[config.mk]
export PLATFORM = ihp-sg13g2
export DESIGN_NAME = ysyx_22040895_trap_ctrl_flat
export DESIGN_NICKNAME = d
export VERILOG_FILES = /design/src/rtl/ysyx_22040895_trap_ctrl_if.sv /design/src/rtl/ysyx_22040895_trap_ctrl.sv /design/src/flat_wrapper.sv
export SDC_FILE = /design/constraint.sdc
export NUM_CORES = 1
export LEC_CHECK = 0
export BUFFER_PORTS_ARGS = -buffer_cell sg13g2_buf_2
export CORE_UTILIZATION = 39
export CTS_CLUSTER_SIZE = 6
export DETAILED_ROUTE_END_ITERATION = 10
export PLACE_DENSITY = 0.77
export RECOVER_POWER = 100
export SLEW_MARGIN = 5
export SYNTH_ARGS = -nofsm -noshare
export SYNTH_HDL_FRONTEND = slang
export SYNTH_SLANG_ARGS = --single-unit
export TNS_END_PERCENT = 30
[constraint.sdc]
create_clock -name clk -period 0.95 [get_ports clk]
set_input_delay 0.095 -clock clk [delete_from_list [all_inputs] [get_ports clk]]
set_output_delay 0.095 -clock clk [all_outputs]
set_load 0.005 [all_outputs]
[src/rtl/ysyx_22040895_trap_ctrl_if.sv]
// Trap sequencer bus bundle: execute-stage event handshake, CSR set/get ports and fetch redirect.
interface ysyx_22040895_trap_ctrl_if #(
    parameter int XLEN = 64
);
    logic            ev_valid_i;
    logic            ev_ready_o;
    logic            ecall_i;
    logic            ebreak_i;
    logic            mret_i;
    logic [XLEN-1:0] pc_i;

    logic            set_mepc_o;
    logic [XLEN-1:0] wdata_mepc_o;
    logic            get_mepc_o;
    logic [XLEN-1:0] rdata_mepc_i;
    logic            set_mcause_o;
    logic [XLEN-1:0] wdata_mcause_o;
    logic            get_mtvec_o;
    logic [XLEN-1:0] rdata_mtvec_i;
    logic            set_mstatus_o;
    logic [XLEN-1:0] wdata_mstatus_o;
    logic            get_mstatus_o;
    logic [XLEN-1:0] rdata_mstatus_i;

    logic            redirect_valid_o;
    logic [XLEN-1:0] redirect_pc_o;
    logic            redirect_ready_i;
    logic            stall_o;

    // master: the trap sequencer itself
    modport master (
        input  ev_valid_i, ecall_i, ebreak_i, mret_i, pc_i,
        output ev_ready_o,
        output set_mepc_o, wdata_mepc_o, get_mepc_o,
        input  rdata_mepc_i,
        output set_mcause_o, wdata_mcause_o, get_mtvec_o,
        input  rdata_mtvec_i,
        output set_mstatus_o, wdata_mstatus_o, get_mstatus_o,
        input  rdata_mstatus_i,
        output redirect_valid_o, redirect_pc_o,
        input  redirect_ready_i,
        output stall_o
    );

    // slave: execute stage, CSR file and fetch stage around it
    modport slave (
        output ev_valid_i, ecall_i, ebreak_i, mret_i, pc_i,
        input  ev_ready_o,
        input  set_mepc_o, wdata_mepc_o, get_mepc_o,
        output rdata_mepc_i,
        input  set_mcause_o, wdata_mcause_o, get_mtvec_o,
        output rdata_mtvec_i,
        input  set_mstatus_o, wdata_mstatus_o, get_mstatus_o,
        output rdata_mstatus_i,
        input  redirect_valid_o, redirect_pc_o,
        output redirect_ready_i,
        input  stall_o
    );
endinterface

[src/rtl/ysyx_22040895_trap_ctrl.sv]
// Trap/return sequencer in front of the CSR file: ecall/ebreak/mret -> CSR updates -> held fetch redirect.
// Optional macro TRAP_TIMER_IRQ_EN adds timer_irq_i, taken in IDLE when mstatus.MIE is set.
module ysyx_22040895_trap_ctrl #(
    parameter int          XLEN             = 64,
    parameter logic [63:0] MTVEC_ALIGN_MASK = 64'hFFFF_FFFF_FFFF_FFFC
) (
    input logic                       clk,
    input logic                       rst,
`ifdef TRAP_TIMER_IRQ_EN
    input logic                       timer_irq_i,
`endif
    ysyx_22040895_trap_ctrl_if.master bus
);

    localparam logic [2:0] S_IDLE = 3'd0;
    localparam logic [2:0] S_SAVE = 3'd1;
    localparam logic [2:0] S_JUMP = 3'd2;
    localparam logic [2:0] S_RET  = 3'd3;
    localparam logic [2:0] S_WAIT = 3'd4;

    localparam logic [XLEN-1:0] TVEC_MASK    = MTVEC_ALIGN_MASK[XLEN-1:0];
    localparam logic [XLEN-1:0] CAUSE_ECALL  = XLEN'(11);
    localparam logic [XLEN-1:0] CAUSE_EBREAK = XLEN'(3);
`ifdef TRAP_TIMER_IRQ_EN
    localparam logic [XLEN-1:0] CAUSE_MTIRQ  = {1'b1, {(XLEN-1){1'b0}}} | XLEN'(7);
`endif

    function automatic logic [XLEN-1:0] trap_mstatus(input logic [XLEN-1:0] s);
        logic [XLEN-1:0] r;
        r        = s;
        r[7]     = s[3];
        r[3]     = 1'b0;
        r[12:11] = 2'b11;
        return r;
    endfunction

    function automatic logic [XLEN-1:0] ret_mstatus(input logic [XLEN-1:0] s);
        logic [XLEN-1:0] r;
        r        = s;
        r[3]     = s[7];
        r[7]     = 1'b1;
        r[12:11] = 2'b11;
        return r;
    endfunction

    logic [2:0]      state;
    logic [2:0]      state_nxt;
    logic [XLEN-1:0] pc_q;
    logic [XLEN-1:0] cause_q;
    logic [XLEN-1:0] redirect_pc_q;

    logic            is_idle;
    logic            irq_take;
    logic            ev_ready;
    logic            accept;

    assign is_idle = (state == S_IDLE);

`ifdef TRAP_TIMER_IRQ_EN
    // mstatus is read continuously in IDLE so MIE gates the interrupt without an extra cycle
    assign irq_take = is_idle & timer_irq_i & bus.rdata_mstatus_i[3];
`else
    assign irq_take = 1'b0;
`endif

    assign ev_ready = is_idle & ~irq_take;
    assign accept   = bus.ev_valid_i & ev_ready;

    always_comb begin
        state_nxt = state;
        case (state)
            S_IDLE: begin
                if (irq_take) begin
                    state_nxt = S_SAVE;
                end else if (accept) begin
                    if (bus.ecall_i | bus.ebreak_i) begin
                        state_nxt = S_SAVE;
                    end else if (bus.mret_i) begin
                        state_nxt = S_RET;
                    end
                end
            end
            S_SAVE:  state_nxt = S_JUMP;
            S_JUMP:  state_nxt = S_WAIT;
            S_RET:   state_nxt = S_WAIT;
            S_WAIT:  if (bus.redirect_ready_i) state_nxt = S_IDLE;
            default: state_nxt = S_IDLE;
        endcase
    end

    always_ff @(posedge clk or negedge rst) begin
        if (!rst) begin
            state         <= S_IDLE;
            pc_q          <= '0;
            cause_q       <= '0;
            redirect_pc_q <= '0;
        end else begin
            state <= state_nxt;
            case (state)
                S_IDLE: begin
`ifdef TRAP_TIMER_IRQ_EN
                    if (irq_take) begin
                        pc_q    <= bus.pc_i;
                        cause_q <= CAUSE_MTIRQ;
                    end else
`endif
                    if (accept) begin
                        pc_q    <= bus.pc_i;
                        cause_q <= bus.ecall_i ? CAUSE_ECALL : CAUSE_EBREAK;
                    end
                end
                // SAVE has already committed, so mtvec read here is current
                S_JUMP:  redirect_pc_q <= bus.rdata_mtvec_i & TVEC_MASK;
                S_RET:   redirect_pc_q <= bus.rdata_mepc_i;
                default: ;
            endcase
        end
    end

    logic            set_mepc;
    logic [XLEN-1:0] wdata_mepc;
    logic            get_mepc;
    logic            set_mcause;
    logic [XLEN-1:0] wdata_mcause;
    logic            get_mtvec;
    logic            set_mstatus;
    logic [XLEN-1:0] wdata_mstatus;
    logic            get_mstatus;

    // CSR strobes decode straight from state so an async reset drops them immediately
    always_comb begin
        set_mepc      = 1'b0;
        wdata_mepc    = '0;
        get_mepc      = 1'b0;
        set_mcause    = 1'b0;
        wdata_mcause  = '0;
        get_mtvec     = 1'b0;
        set_mstatus   = 1'b0;
        wdata_mstatus = '0;
        get_mstatus   = 1'b0;
        case (state)
            S_IDLE: begin
`ifdef TRAP_TIMER_IRQ_EN
                get_mstatus = 1'b1;
`endif
            end
            S_SAVE: begin
                set_mepc      = 1'b1;
                wdata_mepc    = pc_q;
                set_mcause    = 1'b1;
                wdata_mcause  = cause_q;
                get_mstatus   = 1'b1;
                set_mstatus   = 1'b1;
                wdata_mstatus = trap_mstatus(bus.rdata_mstatus_i);
            end
            S_JUMP: begin
                get_mtvec = 1'b1;
            end
            S_RET: begin
                get_mepc      = 1'b1;
                get_mstatus   = 1'b1;
                set_mstatus   = 1'b1;
                wdata_mstatus = ret_mstatus(bus.rdata_mstatus_i);
            end
            default: ;
        endcase
    end

    assign bus.ev_ready_o       = ev_ready;
    assign bus.set_mepc_o       = set_mepc;
    assign bus.wdata_mepc_o     = wdata_mepc;
    assign bus.get_mepc_o       = get_mepc;
    assign bus.set_mcause_o     = set_mcause;
    assign bus.wdata_mcause_o   = wdata_mcause;
    assign bus.get_mtvec_o      = get_mtvec;
    assign bus.set_mstatus_o    = set_mstatus;
    assign bus.wdata_mstatus_o  = wdata_mstatus;
    assign bus.get_mstatus_o    = get_mstatus;
    assign bus.redirect_valid_o = (state == S_WAIT);
    assign bus.redirect_pc_o    = redirect_pc_q;
    assign bus.stall_o          = ~is_idle;

endmodule

[src/flat_wrapper.sv]
// flat-port wrapper written by rule: the top's interface ports become plain ports
module ysyx_22040895_trap_ctrl_flat 
#(
    parameter int          XLEN             = 64,
    parameter logic [63:0] MTVEC_ALIGN_MASK = 64'hFFFF_FFFF_FFFF_FFFC
)
  (clk, rst, bus_ev_valid_i, bus_ecall_i, bus_ebreak_i, bus_mret_i, bus_pc_i, bus_ev_ready_o, bus_set_mepc_o, bus_wdata_mepc_o, bus_get_mepc_o, bus_rdata_mepc_i, bus_set_mcause_o, bus_wdata_mcause_o, bus_get_mtvec_o, bus_rdata_mtvec_i, bus_set_mstatus_o, bus_wdata_mstatus_o, bus_get_mstatus_o, bus_rdata_mstatus_i, bus_redirect_valid_o, bus_redirect_pc_o, bus_redirect_ready_i, bus_stall_o);
  ysyx_22040895_trap_ctrl_if #(.XLEN(XLEN)) bus_i ();
  input logic clk;
  input logic rst;
  input wire logic [$bits(bus_i.ev_valid_i)-1:0] bus_ev_valid_i;
  input wire logic [$bits(bus_i.ecall_i)-1:0] bus_ecall_i;
  input wire logic [$bits(bus_i.ebreak_i)-1:0] bus_ebreak_i;
  input wire logic [$bits(bus_i.mret_i)-1:0] bus_mret_i;
  input wire logic [$bits(bus_i.pc_i)-1:0] bus_pc_i;
  output wire logic [$bits(bus_i.ev_ready_o)-1:0] bus_ev_ready_o;
  output wire logic [$bits(bus_i.set_mepc_o)-1:0] bus_set_mepc_o;
  output wire logic [$bits(bus_i.wdata_mepc_o)-1:0] bus_wdata_mepc_o;
  output wire logic [$bits(bus_i.get_mepc_o)-1:0] bus_get_mepc_o;
  input wire logic [$bits(bus_i.rdata_mepc_i)-1:0] bus_rdata_mepc_i;
  output wire logic [$bits(bus_i.set_mcause_o)-1:0] bus_set_mcause_o;
  output wire logic [$bits(bus_i.wdata_mcause_o)-1:0] bus_wdata_mcause_o;
  output wire logic [$bits(bus_i.get_mtvec_o)-1:0] bus_get_mtvec_o;
  input wire logic [$bits(bus_i.rdata_mtvec_i)-1:0] bus_rdata_mtvec_i;
  output wire logic [$bits(bus_i.set_mstatus_o)-1:0] bus_set_mstatus_o;
  output wire logic [$bits(bus_i.wdata_mstatus_o)-1:0] bus_wdata_mstatus_o;
  output wire logic [$bits(bus_i.get_mstatus_o)-1:0] bus_get_mstatus_o;
  input wire logic [$bits(bus_i.rdata_mstatus_i)-1:0] bus_rdata_mstatus_i;
  output wire logic [$bits(bus_i.redirect_valid_o)-1:0] bus_redirect_valid_o;
  output wire logic [$bits(bus_i.redirect_pc_o)-1:0] bus_redirect_pc_o;
  input wire logic [$bits(bus_i.redirect_ready_i)-1:0] bus_redirect_ready_i;
  output wire logic [$bits(bus_i.stall_o)-1:0] bus_stall_o;
  assign bus_i.ev_valid_i = bus_ev_valid_i;
  assign bus_i.ecall_i = bus_ecall_i;
  assign bus_i.ebreak_i = bus_ebreak_i;
  assign bus_i.mret_i = bus_mret_i;
  assign bus_i.pc_i = bus_pc_i;
  assign bus_ev_ready_o = bus_i.ev_ready_o;
  assign bus_set_mepc_o = bus_i.set_mepc_o;
  assign bus_wdata_mepc_o = bus_i.wdata_mepc_o;
  assign bus_get_mepc_o = bus_i.get_mepc_o;
  assign bus_i.rdata_mepc_i = bus_rdata_mepc_i;
  assign bus_set_mcause_o = bus_i.set_mcause_o;
  assign bus_wdata_mcause_o = bus_i.wdata_mcause_o;
  assign bus_get_mtvec_o = bus_i.get_mtvec_o;
  assign bus_i.rdata_mtvec_i = bus_rdata_mtvec_i;
  assign bus_set_mstatus_o = bus_i.set_mstatus_o;
  assign bus_wdata_mstatus_o = bus_i.wdata_mstatus_o;
  assign bus_get_mstatus_o = bus_i.get_mstatus_o;
  assign bus_i.rdata_mstatus_i = bus_rdata_mstatus_i;
  assign bus_redirect_valid_o = bus_i.redirect_valid_o;
  assign bus_redirect_pc_o = bus_i.redirect_pc_o;
  assign bus_i.redirect_ready_i = bus_redirect_ready_i;
  assign bus_stall_o = bus_i.stall_o;
  ysyx_22040895_trap_ctrl #(.XLEN(XLEN), .MTVEC_ALIGN_MASK(MTVEC_ALIGN_MASK)) u_core (.clk(clk), .rst(rst), .bus(bus_i));
endmodule
==> flow_summary_export.csv, run 1 <==
group,metric,value,unit
route,drc,0,
global_routing,busiest_layer,"Metal2",
yosys,synth_area_leaders,"dfrbpq_1 (53%), mux2_1 (9.6%), and2_1 (9.5%), buf_1 (5.1%), o21ai_1 (4.9%)",
yosys,ys_ff_latch,133,
setup_path,worst-path-max-fanout,7,
global_routing,antenna_found_initial,0,
global_routing,grt_pass1_wl,71700,um
sta,rsz0062_at_grt,"yes",
layout,num-fill-cells,1146,
yosys,synth-simple-area-share,18.9,%
layout,final_cell_area,23200,um2
status,violations,"max-fanout violations, negative setup slack",
setup_path,path_class,"reg2out",
setup_path,crit_required,0.85,ns
die,start_util,39.9,%
placement,routabilityCongestion,0.590,
cts,clkLatencyLatePin,0.37,ns
layout,layout_common_cells,"buf_2 (432), dlygate4sd3_1 (179), dfrbpq_1 (131)",
yosys,ys_seq_area_share,53.0,%
die,die_y,212,um
sta,finClkSkew,0.00672,ns
yosys,yosysTopAreaCellShare,53.0,%
setup_path,worstSetupStartpointType,"flop",
yosys,synth_comb_area_leader,"simple AND/OR/NAND/NOR gates",
yosys,synth_area,12300,um2
setup_path,reg2reg_to,"u_core.pc_q[54]$_DFFE_PN0P_",
layout,layout_commonest_cell,"buf_2",
route,vias,8885,
power,ir_drop,13800,uV
placement,dpl_cell_area,17500,um2
global_routing,grt_usage,14.6,%
route,wl,55300,um
die,rows,46,
route,drtPass1Iterations,5,
global_routing,use_metal3,18.2,%
global_routing,first_global_vias,8251,
die,tapCellCount,0,
hold_path,min_path_type,"in2reg",
setup_path,r2r_setup_slack,-0.17,ns
power,pwr_density_cell,1360,nW/um2
yosys,syn_inst,721,
global_routing,metal2_usage,39.1,%
yosys,synthMuxAreaShare,9.60,%
die,die_x,212,um
yosys,ys_types,19,
yosys,synth_top_area_cell,"dfrbpq_1",
layout,n_antenna_cell,0,
route,drt_first_iter_violations,836,
sta,finalMaxSlewViolations,0,
sta,setup_slack,-0.405,ns
route,wl_metal4,6620,um
sta,min_period_over_period,143,%
yosys,yosysWarnings,1,
placement,dpl.hpwl,33600,um
power,leakage,785,nW
sta,setup_violations,288,
sta,layout_min_cycle_time,1.35,ns
setup_path,worst_setup_path_end_kind,"output port",
status,outcome,"finished, violations left",
global_routing,grt_use_metal4,3.76,%
die,io_pins,528,
cts,clock_sinks,133,
cts,cts_buffers,49,
layout,syn_to_final_growth,88.8,%
sta,hold_violations,0,
cts,htree_levels,5,
layout,drive_above_1_share,39.4,%
cts,cts.clk_slew.worst_paths,0.02,ns
sta,timing.fmax,0.738,GHz
cts,clockBufferDepth,3,
run,max_cap_viol_count,0,
route,vias_per_cell,5.89,
setup_path,critPathLaunch,"u_core.state[0]$_DFFE_PN0P_",
global_routing,grt_max_degree,17,
setup_path,critPathArrivalTime,1.26,ns
hold_path,hold_depth,4,
cts,cts_tree,"built",
setup_path,r2r_cells,8,
cts,cts-root-buf,"buf_8",
route,wire_per_inst,36.6,um
route,detail-route-antenna-nets,0,
layout,nNetsFinal,1769,
die,die_area,45100,um2
sta,drv_fanout,1,
yosys,avgSynthCellArea,17.0,um2
sta,relSlewSlack,91.0,%
route,wl_metal2,28800,um
placement,io_buffer_count,462,
hold_path,min_from,"bus_rdata_mtvec_i[56]",
yosys,synth_compound_area_share,9.53,%
placement,place_ws,-0.214,ns
route,dr_wl_metal3,19800,um
sta,tightest_slew,0.225,ns
global_routing,grt_remaining_overflow,0,
hold_path,min_to,"u_core.bus.redirect_pc_o[56]$_DFFE_PN0P_",
die,core_area,30800,um2
yosys,synth_xor_area_share,0,%
setup_path,r2r_start,"u_core.state[0]$_DFFE_PN0P_",
-- layout make-up --
| class | count | area, um2 | share of cell area (%) |
|---|---|---|---|
| clock buffer | 49 | 1500 | 6.48 |
| clock inverter | 5 | 27.2 | 0.117 |
| inverter | 7 | 39.9 | 0.172 |
| multi-input combinational | 462 | 4760 | 20.5 |
| sequential | 133 | 6520 | 28.1 |
| tie | 61 | 443 | 1.91 |
| timing repair buffer | 792 | 9900 | 42.7 |
-- state kept, by name, summed over array words and instances, names as in the netlist --
signal                    count
u_core.pc_q                  64
u_core.state                  3
u_core.bus.redirect_pc_o     64
u_core.cause_q                2
-- power by group --
part           total, mW  internal [mW]  switching [mW]
logic               11.9           6.77            5.11
registers           12.4           11.3            1.11
clock network       7.16           5.00            2.16
-- Yosys cell counts --
master / number
nand3_1: 2
nor2_2: 1
buf_1: 86
nand2b_1: 4
nand2_1: 64
mux2_1: 65
buf_2: 18
buf_4: 7
nor2b_1: 64
o21ai_1: 66
nor2_1: 2
and2_1: 129
nor2b_2: 1
inv_1: 7
tielo: 1
buf_8: 7
dfrbpq_1: 133
nand4_1: 1
a21oi_1: 63
-- how the worst max path moves through the flow --
stage / endpoint / slack (ns)
after floorplan: bus_wdata_mepc_o[36] / 0.009
final: bus_wdata_mepc_o[50] / -0.40
after global routing: bus_wdata_mepc_o[9] / -0.47
after detailed placement: u_core.bus.redirect_pc_o[56]$_DFFE_PN0P_ / -0.21
after global placement: u_core.bus.redirect_pc_o[31]$_DFFE_PN0P_ / -0.08
after CTS: bus_wdata_mepc_o[6] / -0.38
-- worst max-delay path: stages (launching register included) --
cell and delay, ns:
dfrbpq_2 0.19, nor2b_2 0.11, and2_1 0.11, buf_8 0.11, buf_8 0.09, buf_2 0.08
and2_1 0.12, buf_2 0.09
-- metal layers --
metal	up-vias	share of wire, %
Metal1	3924	-
Metal5	-	0.020
Metal3	622	36
Metal4	10	12
Metal2	4329	52
-- cells by family (layout without fill, tap and decap cells) --
group / count (synthesis) / after routing
buf+inv: 125 / 853
flops: 133 / 133
mux: 65 / 65
simple gates: 268 / 268
other cells: 1 / 61
compound gates: 129 / 129
-- repair_timing --
item	CTS	global route
setup buffers	5	13
endpoints found under the hold margin	134	0
setup endpoints to repair	199	256
resized for setup	63	102
hold buffers	180	0
gates cloned	0	0
pin swaps	26	49
-- per-stage QoR --
| stage | hold slack [ns] | total power [mW] | std cells | util (%) | TNS, ns |
|---|---|---|---|---|---|
| finish | 0.0141 | 31.5 | 1509 | 75.3 | -56.02 |
| global route | 0.00435 | 32.7 | 1509 | 75.3 | -75.26 |
| CTS | 0.00347 | 29.6 | 1495 | 73.3 | -45.42 |
| detailed placement | 0.250 | 21.0 | 1256 | 56.7 | -6.25 |
| global placement | 0.248 | 20.7 | 1255 | 56.7 | -1.91 |
| floorplan | 0.176 | 16.4 | 781 | - | 0 |
Power figures use the tool's default switching activity.
==> run 2: changes to the inputs <==
- ABC_AREA: default -> 1
- CORE_UTILIZATION: 39 -> 40
- PLACE_DENSITY: 0.77 -> 0.78
==> run 2 against run 1 <==
Against the previous run:
- the flow still finishes with violations (max-fanout violations, negative setup slack)
- final area fell by 1.0%
- routed wire length rose by 8.8%
- worst hold slack improved by 0.058 ns
- sequential cell count did not move
- critical path depth did not move
- setup slack improved by 0.039 ns
- die area fell by 1.4%
- clock power rose by 1%
- clock skew rose by 0.0069 ns
- first-iteration DRC count rose by 25%
==> flow_summary_export.csv, run 2 <==
group,metric,value,unit
setup_path,slowest_delay,0.19,ns
setup_path,worst_setup_path_end_kind,"output port",
die,io_pins,528,
yosys,avgSynthCellArea,15.3,um2
setup_path,path_class,"reg2out",
placement,routabilityCongestion,0.668,
layout,final_cell_area,23000,um2
route,wire_per_inst,37.4,um
yosys,yosysTopAreaCellShare,52.6,%
route,detail-route-antenna-nets,0,
cts,clockBufferDepth,3,
power,power,31.4,mW
die,tapCellCount,0,
layout,layout_commonest_cell,"buf_2",
run,max_cap_viol_count,0,
sta,drv_fanout,1,
yosys,ys_types,21,
placement,place_ws,-0.0821,ns
sta,setup_slack,-0.365,ns
die,die_area,44500,um2
placement,dpl_cell_area,17300,um2
sta,finClkSkew,0.0136,ns
route,drtPass1Iterations,5,
power,clkPwrFrac,23.1,%
yosys,yosysWarnings,1,
setup_path,critPathArrivalTime,1.22,ns
yosys,synth_area_leaders,"dfrbpq_1 (53%), nand2_1 (12%), nor2b_1 (9.2%), o21ai_1 (4.9%), buf_1 (4.4%)",
sta,min_period_over_period,138,%
sta,rsz0062_at_grt,"yes",
layout,layout_common_cells,"buf_2 (487), dlygate4sd3_1 (193), nand2_1 (178)",
layout,fin_util,75.2,%
sta,finalMaxSlewViolations,0,
yosys,synth_area,12400,um2
setup_path,worst-path-max-fanout,8,
cts,clkLatencyLatePin,0.37,ns
setup_path,slowest_stage,"dfrbpq_2",
power,p_int,22.4,mW
status,violations,"max-fanout violations, negative setup slack",
route,dr_wl_metal3,23600,um
global_routing,antenna_found_initial,0,
power,leakage,780,nW
power,ir_drop,19700,uV
setup_path,path_buf_inv,5,
sta,layout_min_cycle_time,1.32,ns
setup_path,cp_cell_sequence,"inv_4, nand2_2, buf_4, buf_8, buf_2, nor2b_1, buf_2",
route,vias_per_cell,5.96,
route,wl_metal4,8220,um
route,vias,9595,
layout,num-fill-cells,1087,
die,die_y,211,um
global_routing,first_global_vias,8977,
die,core_area,30500,um2
placement,dpl.hpwl,34100,um
hold_path,min_path_type,"in2reg",
die,rows,46,
cts,cts-root-buf,"buf_8",
setup_path,crit_required,0.85,ns
sta,relSlewSlack,89.9,%
setup_path,path_delay_family,"buffers and inverters",
status,outcome,"finished, violations left",
yosys,synth_flop_cell,"dfrbpq_1",
layout,syn_to_final_growth,85.4,%
yosys,synth_top_area_cell,"dfrbpq_1",
route,wl,60100,um
cts,cts_buffers,49,
sta,timing.fmax,0.760,GHz
cts,cts_tree,"built",
cts,clock_sinks,133,
placement,io_buffer_count,462,
global_routing,grt_remaining_overflow,0,
layout,drive_above_1_share,44.3,%
setup_path,worstSetupStartpointType,"flop",
global_routing,grt_max_degree,17,
global_routing,grt_pass1_wl,77500,um
die,start_util,40.5,%
power,pwr-share-comb,37.4,%
power,power_switching,8.98,mW
cts,htree_levels,5,
die,die_x,211,um
yosys,syn_inst,812,
yosys,yosys-top-cells-count,"nand2_1 (213), dfrbpq_1 (133), nor2b_1 (126)",
power,power_frac_seq,39.5,%
layout,nNetsFinal,1869,
route,drt_first_iter_violations,1047,
setup_path,worst_path_most_repeated_cell,"buf_2",
cts,cts.clk_slew.worst_paths,0.03,ns
sta,setup_violations,263,
global_routing,grt_usage,15.8,%
sta,tightest_slew,0.252,ns
yosys,yosysMostFrequentCell,"nand2_1",
route,drc,0,
sta,hold_violations,0,
power,p_sw_share,28.6,%
power,pwr_density_cell,1370,nW/um2
route,wl_metal2,28100,um
yosys,ys_seq_area_share,52.6,%
yosys,ys_ff_latch,133,
layout,n_antenna_cell,0,
-- run 2: cell type report --
type                    instances  area (um2)  share of cell area [%]
repair buffers                799        9580                    41.7
flip-flops and latches        133        6520                    28.4
multi-input cells             486        4450                    19.4
clock buffers                  49        1500                    6.55
tie cells                      61         443                    1.93
inverters                      76         435                    1.90
clock inverters                 5        27.2                   0.119
-- run 2: what timing repair did --
item,in CTS,in global routing
setup endpoints to repair,251,272
setup buffers,8,7
hold buffers,193,0
pin swaps,4,11
endpoints found under the hold margin,132,0
gates resized for setup,70,107
-- run 2: power groups by stage --
stage | logic, mW | clock network, mW | registers [mW]
after global routing | 12.3 | 7.51 | 12.5
after CTS | 9.88 | 7.09 | 12.1
after detailed placement | 8.53 | 0 | 12.1
after floorplan | 4.56 | 0 | 11.9
final | 11.7 | 7.25 | 12.4
after global placement | 8.30 | 0 | 12.1
-- run 2: through the flow --
stage | hold slack, ns | setup TNS (ns) | cells
final | 0.0718 | -48.89 | 1609
after global routing | 0.0365 | -72.59 | 1609
after CTS | 0.0554 | -52.03 | 1604
after detailed placement | 0.268 | -5.12 | 1349
after global placement | 0.263 | -2.31 | 1349
after floorplan | 0.192 | 0 | 872
-- run 2: cells by family after synthesis --
family	count (synthesis)	synth area share [%]
other cells	1	0.0586
buf+inv	192	14.1
simple gates	374	24.3
compound gates	112	8.87
flops	133	52.6
-- run 2: path summary, 6_finish.rpt --
kind / start / endpoint / slack [ns] / depth (start not counted)
max in group asynchronous: rst / u_core.bus.redirect_pc_o[61]$_DFFE_PN0P_ / 0.12 / 4
max reg2reg: u_core.state[2]$_DFFE_PN0P_ / u_core.bus.redirect_pc_o[61]$_DFFE_PN0P_ / -0.23 / 9
min reg2reg: u_core.pc_q[23]$_DFFE_PN0P_ / u_core.pc_q[23]$_DFFE_PN0P_ / 0.29 / 2
min: bus_ebreak_i / u_core.state[1]$_DFFE_PN0P_ / 0.07 / 5
max: u_core.state[2]$_DFFE_PN0P_ / bus_wdata_mstatus_o[28] / -0.37 / 7
min in group asynchronous: rst / u_core.pc_q[46]$_DFFE_PN0P_ / 0.17 / 2
-- run 2: routing by layer --
layer / vias to the layer above / GRT usage [%] / share of wire [%]
Metal1: 4110 / - / -
Metal2: 4533 / 39.7 / 47
Metal3: 917 / 22.1 / 39
Metal4: 35 / 3.53 / 14
Metal5: - / 0.172 / 0.31
-- run 2: worst reg2reg max path: stages, from the launching register on --
cell and delay (ns):
dfrbpq_2 0.19, inv_4 0.03, nand2_2 0.08, nor2_2 0.16, buf_1 0.12, buf_2 0.08, buf_8 0.09, buf_16 0.08
a22oi_1 0.11, nand2_1 0.10
